Note: the PDK is modified. The flow below ran on IHP SG13G2 with a modified .lib file, in which the cells' delays, pin capacitances and power were randomly rescaled. The results are therefore not those of the original IHP SG13G2. The other PDK files (.lef, .gds, wire RC) are unchanged.

**src/rtl/elastic_pkg.sv**
```systemverilog
// Shared types and limits for the elastic pipeline register and its skid slots.
package elastic_pkg;

  localparam int MAX_STAGES = 8;

  typedef enum logic [1:0] {
    EMPTY = 2'd0,
    BUSY  = 2'd1,
    FULL  = 2'd2
  } slot_state_e;

endpackage

```
**src/rtl/elastic_slot.sv**
```systemverilog
// One 2-entry skid slot: main register drives the output, skid catches the item
// accepted while the consumer stalls, so in_ready can come straight from a flop.
module elastic_slot
  import elastic_pkg::*;
#(
  parameter int               WIDTH     = 32,
  parameter logic [WIDTH-1:0] RESET_VAL = '0
) (
  input  logic             clk,
  input  logic             rst,
  input  logic             flush,
  input  logic             in_valid,
  output logic             in_ready,
  input  logic [WIDTH-1:0] in_data,
  output logic             out_valid,
  input  logic             out_ready,
  output logic [WIDTH-1:0] out_data
);

  slot_state_e      state_q, state_d;
  logic             rdy_q;
  logic [WIDTH-1:0] main_q;
  logic [WIDTH-1:0] skid_q;
  logic             accept;
  logic             load_main;
  logic             load_skid;
  logic             main_from_skid;

  assign accept = in_valid & rdy_q;

  always_comb begin
    state_d        = state_q;
    load_main      = 1'b0;
    load_skid      = 1'b0;
    main_from_skid = 1'b0;
    case (state_q)
      EMPTY: begin
        if (accept) begin
          state_d   = BUSY;
          load_main = 1'b1;
        end
      end
      BUSY: begin
        if (accept && !out_ready) begin
          state_d   = FULL;
          load_skid = 1'b1;
        end else if (accept && out_ready) begin
          load_main = 1'b1;
        end else if (out_ready) begin
          state_d = EMPTY;
        end
      end
      FULL: begin
        if (out_ready) begin
          state_d        = BUSY;
          main_from_skid = 1'b1;
        end
      end
      default: state_d = EMPTY;
    endcase
    // Flush wins over every handshake; data registers are left untouched.
    if (flush) begin
      state_d        = EMPTY;
      load_main      = 1'b0;
      load_skid      = 1'b0;
      main_from_skid = 1'b0;
    end
  end

  always_ff @(posedge clk or posedge rst) begin
    if (rst) begin
      state_q <= EMPTY;
      rdy_q   <= 1'b0;
      main_q  <= RESET_VAL;
    end else begin
      state_q <= state_d;
      rdy_q   <= (state_d != FULL);
      if (load_main)           main_q <= in_data;
      else if (main_from_skid) main_q <= skid_q;
    end
  end

  always_ff @(posedge clk) begin
    if (load_skid) skid_q <= in_data;
  end

  assign in_ready  = rdy_q;
  assign out_valid = (state_q != EMPTY);
  assign out_data  = main_q;

endmodule

```
**src/rtl/elastic_pipe_reg.sv**
```systemverilog
// Elastic valid/ready pipeline register built from STAGES cascaded skid slots.
// Optional stall counter output enabled by defining ELASTIC_PIPE_STALL_CNT_EN.
module elastic_pipe_reg
  import elastic_pkg::*;
#(
  parameter int               WIDTH     = 32,
  parameter int               STAGES    = 1,
  parameter logic [WIDTH-1:0] RESET_VAL = '0
) (
  input  logic             clk,
  input  logic             rst,
  input  logic             flush,
  input  logic             in_valid,
  output logic             in_ready,
  input  logic [WIDTH-1:0] in_data,
  output logic             out_valid,
  input  logic             out_ready,
  output logic [WIDTH-1:0] out_data
`ifdef ELASTIC_PIPE_STALL_CNT_EN
  ,
  output logic [31:0]      stall_cnt
`endif
);

  if (STAGES < 1 || STAGES > MAX_STAGES) begin : g_bad_stages
    $error("elastic_pipe_reg: STAGES must be within 1..%0d", MAX_STAGES);
  end

  // Index k is the input side of slot k; index STAGES is the block output.
  logic             vld [0:STAGES];
  logic             rdy [0:STAGES];
  logic [WIDTH-1:0] dat [0:STAGES];

  assign vld[0]      = in_valid;
  assign dat[0]      = in_data;
  assign in_ready    = rdy[0];
  assign rdy[STAGES] = out_ready;
  assign out_valid   = vld[STAGES];
  assign out_data    = dat[STAGES];

  for (genvar k = 0; k < STAGES; k++) begin : g_slot
    elastic_slot #(
      .WIDTH     (WIDTH),
      .RESET_VAL (RESET_VAL)
    ) u_slot (
      .clk       (clk),
      .rst       (rst),
      .flush     (flush),
      .in_valid  (vld[k]),
      .in_ready  (rdy[k]),
      .in_data   (dat[k]),
      .out_valid (vld[k+1]),
      .out_ready (rdy[k+1]),
      .out_data  (dat[k+1])
    );
  end

`ifdef ELASTIC_PIPE_STALL_CNT_EN
  // Saturating count of cycles the head item waits on the consumer.
  always_ff @(posedge clk or posedge rst) begin
    if (rst) begin
      stall_cnt <= '0;
    end else if (out_valid && !out_ready && (stall_cnt != 32'hFFFF_FFFF)) begin
      stall_cnt <= stall_cnt + 32'd1;
    end
  end
`endif

endmodule

```
**config.mk**
```make
export PLATFORM = ihp-sg13g2
export DESIGN_NAME = elastic_pipe_reg
export DESIGN_NICKNAME = d
export VERILOG_FILES = /design/src/rtl/elastic_pkg.sv /design/src/rtl/elastic_slot.sv /design/src/rtl/elastic_pipe_reg.sv
export SDC_FILE = /design/constraint.sdc
export NUM_CORES = 1
export LEC_CHECK = 0
export BUFFER_PORTS_ARGS = -buffer_cell sg13g2_buf_4
export CELL_PAD_IN_SITES_DETAIL_PLACEMENT = 0
export CELL_PAD_IN_SITES_GLOBAL_PLACEMENT = 1
export CORE_MARGIN = 30
export CORE_UTILIZATION = 49
export DETAILED_ROUTE_END_ITERATION = 10
export GPL_TIMING_DRIVEN = 0
export LIB_FILES = /design/modified/sg13g2_stdcell_typ_1p20V_25C.lib
export PLACE_DENSITY_LB_ADDON = 0.1
export SYNTH_ARGS = -nofsm -noshare
export SYNTH_HDL_FRONTEND = slang
export SYNTH_HIERARCHICAL = 1
export SYNTH_SLANG_ARGS = --single-unit
```
**constraint.sdc**
```tcl
create_clock -name clk -period 1.71 [get_ports clk]
set_input_delay 0.342 -clock clk [delete_from_list [all_inputs] [get_ports clk]]
set_output_delay 0.342 -clock clk [all_outputs]
set_load 0.05 [all_outputs]
```
**ihp-sg13g2_excerpts/config.mk**
```make
# Excerpt of ihp-sg13g2/config.mk
# A value set with ?= is a default, which the design's own settings replace.
export DONT_USE_CELLS += \
sg13g2_lgcp_1 \
sg13g2_sighold \
sg13g2_slgcp_1 \
sg13g2_dfrbp_2
export CORE_MARGIN ?= 17.5
export PLACE_DENSITY ?= 0.65
export MIN_ROUTING_LAYER    ?= Metal2
export MAX_ROUTING_LAYER    ?= Metal5
```
**ihp-sg13g2_excerpts/tech.lef**
```lef
# Excerpt of ihp-sg13g2/lef/sg13g2_tech.lef
LAYER Metal2
  TYPE ROUTING ;
  DIRECTION VERTICAL ;
  PITCH 0.48 ;
  WIDTH 0.20 ;
END Metal2
LAYER Metal3
  TYPE ROUTING ;
  DIRECTION HORIZONTAL ;
  PITCH 0.42 ;
  WIDTH 0.20 ;
END Metal3
LAYER Metal4
  TYPE ROUTING ;
  DIRECTION VERTICAL ;
  PITCH 0.48 ;
  WIDTH 0.20 ;
END Metal4
LAYER Metal5
  TYPE ROUTING ;
  DIRECTION HORIZONTAL ;
  PITCH 0.42 ;
  WIDTH 0.20 ;
END Metal5
# Excerpt of ihp-sg13g2/lef/sg13g2_stdcell.lef
SITE CoreSite
  CLASS CORE ;
  SIZE 0.48 BY 3.78 ;
END CoreSite
```
**ihp-sg13g2_excerpts/setRC.tcl**
```tcl
# Excerpt of ihp-sg13g2/setRC.tcl
# kohm/um and pF/um, for estimates until the routed wires are extracted.
set_layer_rc -layer Metal2 -resistance 2.53519E-03 -capacitance 1.69121E-04
set_layer_rc -layer Metal3 -resistance 1.54329E-03 -capacitance 1.82832E-04
set_layer_rc -layer Metal4 -resistance 6.31424E-04 -capacitance 1.66454E-04
set_layer_rc -layer Metal5 -resistance 6.84051E-04 -capacitance 8.57431E-05
set_wire_rc -signal -resistance 2.07259E-03 -capacitance 1.73072E-04
set_wire_rc -clock -resistance 2.48603E-03 -capacitance 1.44812E-04
```
**ihp-sg13g2_excerpts/modified/cells.lib**
```liberty
/* modified .lib (not the original values) */
/* Excerpt of the modified library that the flow read. Cells: for some kinds of gate, the type with
   the most total area after synthesis of the first run. Some cells of the worst setup path after
   synthesis of the first run are included. Some of that path's arcs have their delay table, with
   only the index points near the path's slews and loads. Where several tables fit an arc's edges,
   the slowest sets its delay; tables that set no delay on this path are left out. The other tables
   are samples, cut to their first index points. Other cells, attributes and tables are omitted. */
/* /design/modified/sg13g2_stdcell_typ_1p20V_25C.lib (modified) */
library (sg13g2_stdcell_typ_1p20V_25C) {
  delay_model : table_lookup;
  capacitive_load_unit (1,pf);
  leakage_power_unit : "1pW";
  time_unit : "1ns";
  voltage_unit : "1V";
  nom_voltage : 1.2;
  power_lut_template (POWER_7x7ds1) {
    variable_1 : input_transition_time;
    variable_2 : total_output_net_capacitance;
  }
  lu_table_template (TIMING_DELAY_7x7ds1) {
    variable_1 : input_net_transition;
    variable_2 : total_output_net_capacitance;
  }
  power_lut_template (passive_POWER_7x1ds1) {
    variable_1 : input_transition_time;
  }
  cell (sg13g2_a21o_1) {
    area : 12.7008;
    cell_leakage_power : 64.9014;
    pin (X) {
      direction : "output";
      function : "((A1*A2)+B1)";
      timing () {
        related_pin : "A1";
        timing_sense : positive_unate;
        timing_type : combinational;
        cell_rise (TIMING_DELAY_7x7ds1) {
          index_1 ("0.0186, 0.0966, 0.174");
          index_2 ("0.001, 0.0234");
          values ( \
            "0.109845, 0.205986", \
            "0.158634, 0.254944", \
            "0.193211, 0.291048" \
          );
        }
      }
    }
    pin (A1) {
      direction : "input";
      capacitance : 0.0025817;
    }
    pin (A2) {
      direction : "input";
      capacitance : 0.00266697;
    }
    pin (B1) {
      direction : "input";
      capacitance : 0.00250005;
    }
  }
  cell (sg13g2_buf_8) {
    area : 23.5872;
    cell_leakage_power : 401.76;
    pin (X) {
      direction : "output";
      function : "A";
      timing () {
        related_pin : "A";
        timing_sense : positive_unate;
        timing_type : combinational;
        cell_rise (TIMING_DELAY_7x7ds1) {
          index_1 ("0.3294, 0.6408, 1.263");
          index_2 ("0.001, 0.1872");
          values ( \
            "0.132306, 0.201487", \
            "0.17448, 0.251879", \
            "0.231778, 0.324338" \
          );
        }
      }
      internal_power () {
        related_pin : "A";
        rise_power (POWER_7x7ds1) {
          index_1 ("0.0186, 0.0966, 0.174");
          index_2 ("0.001, 0.1872, 0.312");
          values ( \
            "0.042811, 0.0477072, 0.0479549", \
            "0.0419676, 0.0453557, 0.0465271", \
            "0.0424946, 0.0446465, 0.044914" \
          );
        }
      }
    }
    pin (A) {
      direction : "input";
      capacitance : 0.00625302;
    }
  }
  cell (sg13g2_dfrbpq_1) {
    area : 48.9888;
    cell_leakage_power : 301.204;
    pin (Q) {
      direction : "output";
      function : "IQ";
      timing () {
        related_pin : "CLK";
        timing_sense : non_unate;
        timing_type : rising_edge;
        cell_rise (TIMING_DELAY_7x7ds1) {
          index_1 ("0.0186, 0.0966, 0.174");
          index_2 ("0.001, 0.0234, 0.039");
          values ( \
            "0.153186, 0.217125, 0.259575", \
            "0.190005, 0.254508, 0.297071", \
            "0.215161, 0.279545, 0.322098" \
          );
        }
      }
    }
    pin (CLK) {
      direction : "input";
      capacitance : 0.00221574;
      internal_power () {
        rise_power (passive_POWER_7x1ds1) {
          index_1 ("0.0186, 0.0966, 0.174");
          values ( \
            "0.0108259, 0.0104473, 0.0104732" \
          );
        }
      }
    }
    pin (D) {
      direction : "input";
      capacitance : 0.0011357;
    }
    pin (RESET_B) {
      direction : "input";
      capacitance : 0.00406933;
    }
    ff (IQ,IQN) {
      clear : "RESET_B'";
      clocked_on : "CLK";
      next_state : "D";
    }
  }
  cell (sg13g2_inv_1) {
    area : 5.4432;
    cell_leakage_power : 27.7214;
    pin (Y) {
      direction : "output";
      function : "!(A)";
    }
    pin (A) {
      direction : "input";
      capacitance : 0.00272408;
    }
  }
  cell (sg13g2_inv_2) {
    area : 7.2576;
    pin (Y) {
      direction : "output";
      function : "!(A)";
      timing () {
        related_pin : "A";
        timing_sense : negative_unate;
        timing_type : combinational;
        cell_fall (TIMING_DELAY_7x7ds1) {
          index_1 ("0.0186, 0.0966");
          index_2 ("0.001, 0.0468");
          values ( \
            "0.0169567, 0.0702336", \
            "0.0335337, 0.114904" \
          );
        }
      }
    }
    pin (A) {
      direction : "input";
      capacitance : 0.00539114;
    }
  }
  cell (sg13g2_mux2_1) {
    area : 18.144;
    cell_leakage_power : 137.95;
    pin (X) {
      direction : "output";
      function : "(!S*A0)+(S*A1)";
      timing () {
        related_pin : "S";
        timing_sense : negative_unate;
        timing_type : combinational;
        when : "(A0 * !A1)";
        cell_fall (TIMING_DELAY_7x7ds1) {
          index_1 ("0.0186, 0.0966");
          index_2 ("0.001, 0.0234");
          values ( \
            "0.115044, 0.169888", \
            "0.142753, 0.197538" \
          );
        }
      }
      internal_power () {
        related_pin : "S";
        rise_power (POWER_7x7ds1) {
          index_1 ("0.0186, 0.0966");
          index_2 ("0.001, 0.0234");
          values ( \
            "0.00707988, 0.00737675", \
            "0.00700864, 0.00729045" \
          );
        }
      }
    }
    pin (A0) {
      direction : "input";
      capacitance : 0.0025303;
    }
    pin (A1) {
      direction : "input";
      capacitance : 0.002625;
    }
    pin (S) {
      direction : "input";
      capacitance : 0.00459578;
    }
  }
  cell (sg13g2_nand2_2) {
    area : 10.8864;
    cell_leakage_power : 64.238;
    pin (Y) {
      direction : "output";
      function : "!(A*B)";
      timing () {
        related_pin : "A";
        timing_sense : negative_unate;
        timing_type : combinational;
        cell_rise (TIMING_DELAY_7x7ds1) {
          index_1 ("0.0186, 0.0966, 0.174");
          index_2 ("0.001, 0.0468, 0.078");
          values ( \
            "0.0241249, 0.102298, 0.153478", \
            "0.0459868, 0.152635, 0.205591", \
            "0.0565501, 0.192296, 0.251521" \
          );
        }
      }
    }
    pin (A) {
      direction : "input";
      capacitance : 0.00397005;
    }
    pin (B) {
      direction : "input";
      capacitance : 0.00405632;
    }
  }
  cell (sg13g2_nor2b_2) {
    area : 12.7008;
    pin (Y) {
      direction : "output";
      function : "!(A+!B_N)";
      timing () {
        related_pin : "A";
        timing_sense : negative_unate;
        timing_type : combinational;
        cell_rise (TIMING_DELAY_7x7ds1) {
          index_1 ("0.0186, 0.0966, 0.174");
          index_2 ("0.001, 0.0468, 0.078");
          values ( \
            "0.0282641, 0.153565, 0.236525", \
            "0.0472009, 0.186064, 0.269152", \
            "0.0567669, 0.216956, 0.30123" \
          );
        }
      }
    }
    pin (A) {
      direction : "input";
      capacitance : 0.00504777;
    }
    pin (B_N) {
      direction : "input";
      capacitance : 0.00238562;
    }
  }
  cell (sg13g2_nor4_2) {
    area : 21.7728;
    cell_leakage_power : 153.642;
    pin (Y) {
      direction : "output";
      function : "!(A+B+C+D)";
    }
    pin (A) {
      direction : "input";
      capacitance : 0.0051254;
    }
    pin (B) {
      direction : "input";
      capacitance : 0.00508827;
    }
    pin (C) {
      direction : "input";
      capacitance : 0.00504813;
    }
    pin (D) {
      direction : "input";
      capacitance : 0.00492523;
    }
  }
  cell (sg13g2_o21ai_1) {
    area : 9.072;
    cell_leakage_power : 93.7136;
    pin (Y) {
      direction : "output";
      function : "!((A1+A2)*B1)";
      timing () {
        related_pin : "A1";
        timing_sense : negative_unate;
        timing_type : combinational;
        cell_rise (TIMING_DELAY_7x7ds1) {
          index_1 ("0.0186, 0.0966, 0.174");
          index_2 ("0.001, 0.0234, 0.039");
          values ( \
            "0.0614942, 0.205737, 0.304505", \
            "0.0877204, 0.235549, 0.334578", \
            "0.104773, 0.261064, 0.360455" \
          );
        }
      }
    }
    pin (A1) {
      direction : "input";
      capacitance : 0.00229265;
    }
    pin (A2) {
      direction : "input";
      capacitance : 0.00227161;
    }
    pin (B1) {
      direction : "input";
      capacitance : 0.00218255;
    }
  }
  cell (sg13g2_or2_1) {
    area : 9.072;
    cell_leakage_power : 58.5964;
    pin (X) {
      direction : "output";
      function : "(A+B)";
      timing () {
        related_pin : "A";
        timing_sense : positive_unate;
        timing_type : combinational;
        cell_rise (TIMING_DELAY_7x7ds1) {
          index_1 ("0.0186, 0.0966");
          index_2 ("0.001, 0.0234, 0.039");
          values ( \
            "0.057494, 0.124788, 0.169089", \
            "0.095401, 0.163229, 0.207584" \
          );
        }
      }
    }
    pin (A) {
      direction : "input";
      capacitance : 0.00232062;
    }
    pin (B) {
      direction : "input";
      capacitance : 0.00215929;
    }
  }
  cell (sg13g2_tiehi) {
    area : 7.2576;
    cell_leakage_power : 27.8717;
    pin (L_HI) {
      direction : "output";
      function : "1";
    }
  }
  cell (sg13g2_xor2_1) {
    area : 14.5152;
    cell_leakage_power : 129.372;
    pin (X) {
      direction : "output";
      function : "(A^B)";
      timing () {
        related_pin : "A";
        timing_sense : non_unate;
        timing_type : combinational;
        cell_rise (TIMING_DELAY_7x7ds1) {
          index_1 ("0.0186, 0.0966");
          index_2 ("0.001, 0.0234, 0.039");
          values ( \
            "0.0452192, 0.146814, 0.216395", \
            "0.0672515, 0.172301, 0.242109" \
          );
        }
      }
    }
    pin (A) {
      direction : "input";
      capacitance : 0.00545801;
    }
    pin (B) {
      direction : "input";
      capacitance : 0.00487883;
    }
  }
}
```
# results with the modified .lib
Cells and area after synthesis of the first run, for the excerpt's cell types --
Cells by type:
- dfrbpq_1 | number 67, area of all instances 3282.2 um2
- mux2_1 | number 92, area of all instances 1669.2 um2
- buf_8 | number 3, area of all instances 70.8 um2
- nor4_2 | number 2, area of all instances 43.5 um2
- or2_1 | number 2, area of all instances 18.1 um2
- xor2_1 | number 1, area of all instances 14.5 um2
- a21o_1 | number 1, area of all instances 12.7 um2
- nor2b_2 | number 1, area of all instances 12.7 um2
- inv_1 | number 2, area of all instances 10.9 um2
- nand2_2 | number 1, area of all instances 10.9 um2
- o21ai_1 | number 1, area of all instances 9.1 um2
- inv_2 | number 1, area of all instances 7.3 um2
- tiehi | number 1, area of all instances 7.3 um2
- types not in the excerpt (10) | number 19, area of all instances 235.9 um2
- total | number 194, area of all instances 5405.1 um2

Slew, load and delay along the worst setup path after synthesis of the first run --
OpenSTA, ideal clock, no wires.
Launch: kind input -> register, input arrival 0.3420 ns
Arcs:
- nor2b_2 | arc A -> Y, edge in and out fall -> rise, input slew 0.0000 ns, output load 0.0185 pF, cell delay 0.0704 ns
- inv_2 | arc A -> Y, edge in and out rise -> fall, input slew 0.0863 ns, output load 0.0050 pF, cell delay 0.0382 ns
- nor4_2 | arc C -> Y, edge in and out fall -> rise, input slew 0.0252 ns, output load 0.0376 pF, cell delay 0.2883 ns
- buf_8 | arc A -> X, edge in and out rise -> rise, input slew 0.3405 ns, output load 0.0464 pF, cell delay 0.1507 ns
- mux2_1 | arc S -> X, edge in and out rise -> fall, input slew 0.0427 ns, output load 0.0011 pF, cell delay 0.1239 ns
At the end point: arrival 1.0135 ns, data required time 1.5929 ns, path slack 0.5794 ns

# results with the modified .lib
==> summary.md, run 1 <==
| Metric | Value |
|---|---|
| Final hold violations | 0 |
| Core area | 10680 um2 |
| Seq pwr share | 0.527 |
| Metal3 routed WL | 4454 um |
| Critical path type | reg -> reg |
| Pin slew with the least headroom to its limit | 456.4 ps |
| Area leader, netlist | dfrbpq_1 |
| Synth Warn # | 4 |
| Slew headroom | 0.8180 |
| Fillers | 489 |
| Total GRT Usage | 0.05121 |
| Inserted Diodes | 0 |
| Worst-path clk slew | 30 ps |
| Area share of the largest cell type after synthesis | 0.6073 |
| Crit. End Element | register |
| Share of layout cells above drive strength 1 | 0.3166 |
| Status | finished, violations left |
| CTS tree | built |
| Fin util | 0.6738 |
| Net Sw Power | 0.001277 W |
| # port buffers | 69 |
| Post-DP HPWL | 7706 um |
| Worst Path Arrival | 1510 ps |
| Vias/cell | 5.278 |
| Leading cell types in the layout, fill and taps excluded | 92 x mux2_1, 73 x buf_4, 67 x dfrbpq_1 |
| GP Congestion | 0.5418 |
| Crit-path slowest cell | nor4_2 |
| Max Transition Viols Final | 0 |
| Failing checks | fanout limit |
| TNS Setup | 0 ps |
| Design area | 7196 um2 |
| Residual DRC | 0 |
| Combinational share of power | 0.256 |
| Ports | 71 |
| FMAX | 0.7268 GHz |
| CP startpoint kind | register |
| Post-CTS setup buffers | 0 |
| Initial Util | 0.5061 |
| Commonest non-fill, non-tap cell in the layout | mux2_1 |
| Routed WL per cell | 28.84 um |
| Metal4 WL | 27 um |
| Required time of the critical path | 1840 ps |
| Mapped Area | 5405 um2 |
| Cell chain of the critical path | nor2b_2 -> inv_2 -> nor4_2 -> buf_8 -> buf_1 -> mux2_1 |
| Antenna violations before repair | 0 |
| DP Area | 6733 um2 |
| Num tapcells | 0 |
| R2r setup slk | 330 ps |
| Worst Skew | 3.285 ps |
| Final setup violating endpoints | 0 |
| Die X | 165.0 um |
| Post-layout min period | 1376 ps |
| Final nets | 364 |
| Global-route wire length before repair | 14540 um |
| Via Count | 1784 |
| Max-fanout violation count | 1 |
| Root Driver | buf_4 |
| Slowest cell delay on critical path | 380 ps |
| Post-route antenna net violation count | 0 |
| Lkg Pwr | 143.2 nW |
| CTS buffer count | 17 |
| Number of synthesized register bits | 67 |
| WL final | 9749 um |
| GRT overflow | 0 |
| Ranking of synthesized cells by area | dfrbpq_1 61%, mux2_1 31%, mux2_2 1.5%, buf_8 1.3%, buf_4 0.81% |
| DIE AREA | 27230 um2 |
| CTS Sinks | 67 |
| Max clock buf depth | 2 |
| Syn-to-layout area delta | 33.13% |
| Pwr dens | 773.4 nW/um2 |
| Max FO, Critical Path | 8 |
| Internal Power | 0.004288 W |
| Switching share of power | 0.2294 |
| Chip Height | 165.0 um |
| VDD IR-drop max | 4.826 mV |
| Worst-Skew Late Latency | 250 ps |
| FP Rows | 27 |
| Period Utilization, post-route | 0.8047 |
| Number of global-route vias before repair | 2041 |
| Max-cap violations | 0 |
| Sequential share of the synthesized area | 0.6073 |
| Largest net degree at the start of global routing | 17 |
| HP Class | in -> reg |
| RSZ-0062 raised after global routing | no |
| Synth Area per Inst | 27.86 um2 |
| H-tree depth | 4 |
| Post-synthesis cell count | 194 |
| Synth cell types | 23 |
| Drt pass-1 iters | 3 |
| CTS Hold Bufs | 0 |
| Metal2 wire length | 5267 um |
| CTS resizes | 0 |
| DRT iter0 DRCs | 79 |
| Clk pwr share | 0.217 |
[worst max-delay path, delay by kind of cell, from the launching register on]
family        cells  cell delay [ps]
flops             1              190
simple gates      2              530
buf+inv           3              380
mux               1              170
[cell usage after synthesis, drive strengths merged]
cell type and number:
inv 3, nor3 2, tiehi 1, or3 1
buf 11, mux2 96, or2 3, nor2 1
xor2 1, dfrbpq 67, nand2 1, nor4 2
a21o 1, nor2b 2, o21ai 1, nand2b 1
[power groups by stage]
stage	clock [W]	combinational [W]	sequential (W)
floorplan	0	0.000384	0.00341
global placement	0	0.00143	0.00295
detailed placement	0	0.00145	0.00295
CTS	0.00123	0.00146	0.00295
global route	0.00129	0.00152	0.00298
finish	0.00121	0.00142	0.00294
[registers in the layout, indices dropped and copies added, names as in the netlist]
signal and cells:
g_slot.u_slot/in_ready 1, g_slot.u_slot/skid_q 32, g_slot.u_slot/out_data 32, g_slot.u_slot/state_q 2
[cells by family after synthesis]
family | synth area share
muxes | 0.3236
DFF | 0.6073
buffers and inverters | 0.03256
and+or+nand+nor | 0.02853
AOI/OAI and AO/OA | 0.004028
xor gates and xnor gates | 0.002685
other | 0.001343
[stage by stage]
step	instances	power, W	hold slack (ps)	setup slack (ps)
after global placement	294	0.004378	281.8	332.9
after floorplan	225	0.003796	273.1	579.4
after global routing	338	0.005793	240.5	205.2
final	338	0.005565	261.4	334.0
after CTS	338	0.005633	251.1	287.5
after detailed placement	308	0.004408	282.7	143.9
[cell type report]
class | count | area, um2 | area share
Buffer | 11 | 157.9 | 0.02194
Clock buffer | 17 | 391.9 | 0.05446
Clock inverter | 13 | 70.76 | 0.009834
Inverter | 3 | 18.14 | 0.002521
Multi-Input combinational cell | 112 | 1940 | 0.2695
Sequential cell | 67 | 3282 | 0.4561
Tie cell | 32 | 232.2 | 0.03227
Timing Repair Buffer | 83 | 1103 | 0.1533
[layer usage]
layer	vias up	share of wire	global-route usage
Metal1	993	-	-
Metal2	785	0.54	0.1278
Metal3	6	0.46	0.08208
Metal4	0	0.0028	0
Metal5	-	0	0
[final timing paths]
kind                                                        from                                        end  depth (start not counted)
min in group asynchronous                                    rst  g_slot[0].u_slot/out_data[30]$_DFFE_PP0P_                          3
max reg2reg                g_slot[0].u_slot/state_q[0]$_DFF_PP0_       g_slot[0].u_slot/skid_q[6]$_DFFE_PP_                          6
max in group asynchronous                                    rst  g_slot[0].u_slot/out_data[11]$_DFFE_PP0P_                          5
max                        g_slot[0].u_slot/state_q[0]$_DFF_PP0_       g_slot[0].u_slot/skid_q[6]$_DFFE_PP_                          6
min                                                   in_data[5]       g_slot[0].u_slot/skid_q[5]$_DFFE_PP_                          2
min reg2reg                g_slot[0].u_slot/skid_q[30]$_DFFE_PP_      g_slot[0].u_slot/skid_q[30]$_DFFE_PP_                          1
Power figures use the tool's default switching activity.
==> run 2, diff against run 1 <==
Settings changed: CORE_UTILIZATION 49 to 46.
Clock period 1.71 ns to 1.3 ns, I/O delays scaled along.
# results with the modified .lib
==> run 2 against run 1 <==
- the flow still finishes with violations (fanout limit)
- wire length increased by 4.1%
- fmax increased by 14%
- global-route usage about the same
- register-to-register slack got worse by 250 ps
- sequential share of layout area decreased by 0.27 points
- clock skew decreased by 0.97 ps
- design area increased by 0.61%
- critical path depth increased by 1
- first-iteration DRC count increased by 34%
- sequential cell count unchanged
- via count increased by 0.90%
- critical path type unchanged
- critical endpoint is now g_slot[0].u_slot/out_data[15]$_DFFE_PP0P_
==> summary.md, run 2 (synthesis results as in run 1) <==
| Metric | Value |
|---|---|
| Hold WS | 177.4 ps |
| Slew headroom | 0.9112 |
| Drt pass-1 iters | 4 |
| Final hold violations | 0 |
| Via Count | 1800 |
| Max-cap violations | 0 |
| DIE AREA | 28360 um2 |
| Worst-Skew Late Latency | 250 ps |
| Commonest non-fill, non-tap cell in the layout | mux2_1 |
| CTS buffer count | 17 |
| WL final | 10150 um |
| Initial Util | 0.4729 |
| Syn-to-layout area delta | 33.94% |
| Final nets | 369 |
| Total GRT Usage | 0.05131 |
| Fin util | 0.6333 |
| Crit-path slowest cell | buf_1 |
| Core area | 11430 um2 |
| Num tapcells | 0 |
| H-tree depth | 4 |
| CTS tree | built |
| CP startpoint kind | register |
| CTS Hold Bufs | 0 |
| Number of global-route vias before repair | 2095 |
| DRT iter0 DRCs | 106 |
| HP Class | in -> reg |
| Global-route wire length before repair | 15440 um |
| Pin slew with the least headroom to its limit | 222.6 ps |
| Lkg Pwr | 162.9 nW |
| Worst Skew | 2.316 ps |
| Final setup violating endpoints | 0 |
| Die X | 168.4 um |
| Failing checks | fanout limit |
| Metal4 WL | 14 um |
| Root Driver | buf_4 |
| Ports | 71 |
| Slowest cell delay on critical path | 190 ps |
| Leading cell types in the layout, fill and taps excluded | 92 x mux2_1, 73 x buf_4, 67 x dfrbpq_1 |
| Design area | 7239 um2 |
| Area of the multi-input gates | 1940 um2 |
| Placed insts | 308 |
| Antenna violations before repair | 0 |
| Chip Height | 168.4 um |
| Period Utilization, post-route | 0.9325 |
| Residual DRC | 0 |
| Inserted Diodes | 0 |
| VDD IR-drop max | 8.377 mV |
| Share of layout cells above drive strength 1 | 0.3236 |
| DP Area | 6733 um2 |
| Max clock buf depth | 2 |
| Max Transition Viols Final | 0 |
| Metal2 wire length | 5462 um |
| FP Rows | 28 |
| Post-layout min period | 1212 ps |
| RSZ-0062 raised after global routing | no |
| Worst Path Arrival | 1340 ps |
| GRT overflow | 0 |
| Largest net degree at the start of global routing | 17 |
| Fillers | 571 |
| Pwr dens | 1014 nW/um2 |
| Post-DP HPWL | 7911 um |
| Vias/cell | 5.248 |
| Metal3 routed WL | 4674 um |
| Required time of the critical path | 1430 ps |
| Routed WL per cell | 29.59 um |
| Max FO, Critical Path | 8 |
| Status | finished, violations left |
| # port buffers | 69 |
| CTS Sinks | 67 |
| Area taken by flip-flops and latches | 3282 um2 |
| Post-route antenna net violation count | 0 |
| Max-fanout violation count | 1 |
| FMAX | 0.8250 GHz |
| Critical path type | reg -> reg |
| Final Non-Filler Cells | 343 |
| GP Congestion | 0.5214 |
| Cell chain of the critical path | nand2_2 -> nor4_2 -> buf_2 -> buf_2 -> buf_1 -> mux2_1 -> mux2_1 |
| Worst-path clk slew | 30 ps |
| Crit. End Element | register |
==> run 2: changes by cell type in the layout (fill, tap and decap cells not counted) <==
cell	previous run	this run
buf_1	15	16
buf_2	4	8
==> run 2: area by class of cell <==
class / instances / area share
multi-input combinational: 112 / 0.2679
buffer: 11 / 0.02180
clock buffer: 17 / 0.05414
timing repair buffer: 88 / 0.1584
inverter: 3 / 0.002506
sequential: 67 / 0.4534
tie: 32 / 0.03208
clock inverter: 13 / 0.009774
==> run 2: worst max-delay path: cells and delay by family, from the launching register on <==
family	cells	cell delay, ps
buffers and inverters	3	390
and+or+nand+nor	2	260
muxes	2	260
DFF	1	180
==> run 2: path summary, 6_finish.rpt <==
kind	to	start	depth (start not counted)	slack, ps
max in group asynchronous	g_slot[0].u_slot/out_data[16]$_DFFE_PP0P_	rst	4	680
setup / recovery	g_slot[0].u_slot/out_data[15]$_DFFE_PP0P_	g_slot[0].u_slot/in_ready$_DFF_PP0_	7	90
min in group asynchronous	g_slot[0].u_slot/state_q[0]$_DFF_PP0_	rst	3	380
hold reg to reg	g_slot[0].u_slot/out_data[24]$_DFFE_PP0P_	g_slot[0].u_slot/out_data[24]$_DFFE_PP0P_	1	290
hold / removal	g_slot[0].u_slot/skid_q[5]$_DFFE_PP_	in_data[5]	2	180
setup reg to reg	g_slot[0].u_slot/out_data[15]$_DFFE_PP0P_	g_slot[0].u_slot/in_ready$_DFF_PP0_	7	90
==> run 2: metrics by stage <==
step / TNS, ps / total power, W / setup slack [ps]
after floorplan: 0 / 0.004994 / 184.6
after global placement: -725.5 / 0.005760 / -20.24
after detailed placement: -6834 / 0.005809 / -248.1
after CTS: 0 / 0.007426 / 47.65
after global routing: 0 / 0.007656 / 5.527
final: 0 / 0.007338 / 87.81
==> run 2: metal layers <==
layer | track usage | share of wire
Metal5 | 0 | 0
Metal2 | 0.1241 | 0.54
Metal4 | 0 | 0.0014
Metal3 | 0.08531 | 0.46
==> run 2: report_power, final <==
group,internal [W],switching (W),total [W]
clock,0.00108,0.000504,0.00159
sequential,0.00366,0.000210,0.00387
combinational,0.000905,0.000978,0.00188
==> run 2: what timing repair did <==
item                                    in CTS  in global routing
resized for setup                            0                  2
setup buffers                                2                  3
pin swaps                                    1                  1
endpoints found under the setup margin      24                 11
endpoints found under the hold margin        0                  0
gates cloned                                 0                  0
==> run 3, diff against run 2 <==
Clock period 1.3 ns to 1.35 ns, I/O delays scaled along.
# results with the modified .lib
==> run 3 against run 2 <==
- the run still ends with fanout limit unresolved
- clock power is 4% lower
- wire length fell by 0.17%
- critical endpoint unchanged
- via count decreased by 0.50%
- combinational power fell by 4%
- global-route usage did not move
==> summary.md, run 3 (synthesis results as in run 1) <==
| Metric | Value |
|---|---|
| Metal3 routed WL | 4668 um |
| Setup ws final | 117.5 ps |
| GP Congestion | 0.5214 |
| Reg2reg start | g_slot[0].u_slot/in_ready$_DFF_PP0_ |
| CP startpoint kind | register |
| Placed insts | 308 |
| Max-cap violations | 0 |
| R2r setup slk | 120 ps |
| Final Non-Filler Cells | 340 |
| CTS buffer count | 17 |
| Pwr dens | 979.2 nW/um2 |
| Hold WS | 187.1 ps |
| Pin slew with the least headroom to its limit | 235.4 ps |
| Period Utilization, post-route | 0.9129 |
| Syn-to-layout area delta | 33.43% |
| CTS resizes | 0 |
| Required time of the critical path | 1480 ps |
| Via Count | 1791 |
| Reg2Reg Capture Point | g_slot[0].u_slot/out_data[15]$_DFFE_PP0P_ |
| GRT overflow | 0 |
| Commonest non-fill, non-tap cell in the layout | mux2_1 |
| Fillers | 572 |
| Global-route wire length before repair | 15440 um |
| Fin util | 0.6310 |
| DP Area | 6733 um2 |
| Inserted Diodes | 0 |
| Critical Path End | g_slot[0].u_slot/out_data[15]$_DFFE_PP0P_ |
| Vias/cell | 5.268 |
| FP Rows | 28 |
| Slew headroom | 0.9061 |
| Root Driver | buf_4 |
| CTS tree | built |
| Initial Util | 0.4729 |
| DIE AREA | 28360 um2 |
| Final nets | 366 |
| H-tree depth | 4 |
| Worst-path clk slew | 30 ps |
| Ports | 71 |
| FF-to-FF path depth | 6 |
| Drt pass-1 iters | 4 |
| Residual DRC | 0 |
| Status | finished, violations left |
| Area of the multi-input gates | 1940 um2 |
| Final setup violating endpoints | 0 |
| Worst Path Arrival | 1360 ps |
| Area taken by flip-flops and latches | 3282 um2 |
| Worst Skew | 2.414 ps |
| Failing checks | fanout limit |
| Lkg Pwr | 163.5 nW |
| Worst Setup SP | g_slot[0].u_slot/in_ready$_DFF_PP0_ |
| Num tapcells | 0 |
| Post-route antenna net violation count | 0 |
| WL final | 10130 um |
| Chip Height | 168.4 um |
| Crit. End Element | register |
| CTS Sinks | 67 |
| Max Transition Viols Final | 0 |
| Place WS | -208.1 ps |
| Critical path type | reg -> reg |
| Max-fanout violation count | 1 |
| Antenna violations before repair | 0 |
| FMAX | 0.8114 GHz |
| Worst-Skew Late Latency | 250 ps |
| Post-DP HPWL | 7911 um |
| # port buffers | 69 |
| Die X | 168.4 um |
| DRT iter0 DRCs | 108 |
| Max clock buf depth | 2 |
| Metal4 WL | 21 um |
| Largest net degree at the start of global routing | 17 |
| Post-layout min period | 1232 ps |
| Total GRT Usage | 0.05131 |
| Number of global-route vias before repair | 2095 |
| Metal2 wire length | 5445 um |
| VDD IR-drop max | 8.591 mV |
| Max FO, Critical Path | 8 |
| Share of layout cells above drive strength 1 | 0.3176 |
| Final hold violations | 0 |
| Highest metal used | Metal4 |
| Design area | 7212 um2 |
| RSZ-0062 raised after global routing | no |
| Leading cell types in the layout, fill and taps excluded | 92 x mux2_1, 73 x buf_4, 67 x dfrbpq_1 |
| Routed WL per cell | 29.81 um |
| Core area | 11430 um2 |
| HP Class | in -> reg |
[run 3: changes by cell type in the layout (fill, tap and decap cells not counted)]
cell | before | now
buf_2 | 8 | 5
[run 3: per-layer routing]
| layer | global-route usage | vias up |
|---|---|---|
| Metal5 | 0 | - |
| Metal3 | 0.08531 | 4 |
| Metal2 | 0.1241 | 788 |
| Metal4 | 0 | 0 |
| Metal1 | - | 999 |
[run 3: layout make-up]
cell class              count  area share
tie cells                  32     0.03220
multi-input cells         112      0.2689
inverters                   3    0.002516
clock buffers              17     0.05434
flip-flops and latches     67      0.4551
clock inverters            13    0.009811
plain buffers              11     0.02189
repair buffers             85      0.1552
[run 3: worst min path at each step]
| stage | startpoint | endpoint | slack (ps) | cells past startpoint |
|---|---|---|---|---|
| detailed placement | g_slot[0].u_slot/skid_q[31]$_DFFE_PP_ | g_slot[0].u_slot/skid_q[31]$_DFFE_PP_ | 280 | 1 |
| global route | in_data[17] | g_slot[0].u_slot/skid_q[17]$_DFFE_PP_ | 160 | 2 |
| CTS | in_data[5] | g_slot[0].u_slot/skid_q[5]$_DFFE_PP_ | 180 | 2 |
| floorplan | g_slot[0].u_slot/skid_q[0]$_DFFE_PP_ | g_slot[0].u_slot/skid_q[0]$_DFFE_PP_ | 270 | 1 |
| global placement | g_slot[0].u_slot/skid_q[14]$_DFFE_PP_ | g_slot[0].u_slot/skid_q[14]$_DFFE_PP_ | 280 | 1 |
| finish | in_data[5] | g_slot[0].u_slot/skid_q[5]$_DFFE_PP_ | 190 | 2 |
[run 3: report_power, final]
group | internal [W] | switching [W] | total, W
clock | 0.00104 | 0.000486 | 0.00153
combinational | 0.000868 | 0.000942 | 0.00181
sequential | 0.00352 | 0.000201 | 0.00372
total | 0.00543 | 0.00163 | 0.00706
[run 3: what timing repair did]
action,in CTS,in global routing
setup buffers,2,0
endpoints found under the setup margin,24,0
hold buffers,0,0
[run 3: worst max-delay path: stages, from the launching register on]
cell	delay [ps]
dfrbpq_1	180
nand2_2	110
nor4_2	210
buf_2	160
buf_1	190
mux2_1	170
mux2_1	90
[run 3: stage by stage]
stage	setup TNS, ps	total power, W
2_1_floorplan	0	0.004809
3_3_place_gp	0	0.005547
3_5_place_dp	-4930	0.005594
4_1_cts	0	0.007151
5_1_grt	0	0.007369
6_report	0	0.007062
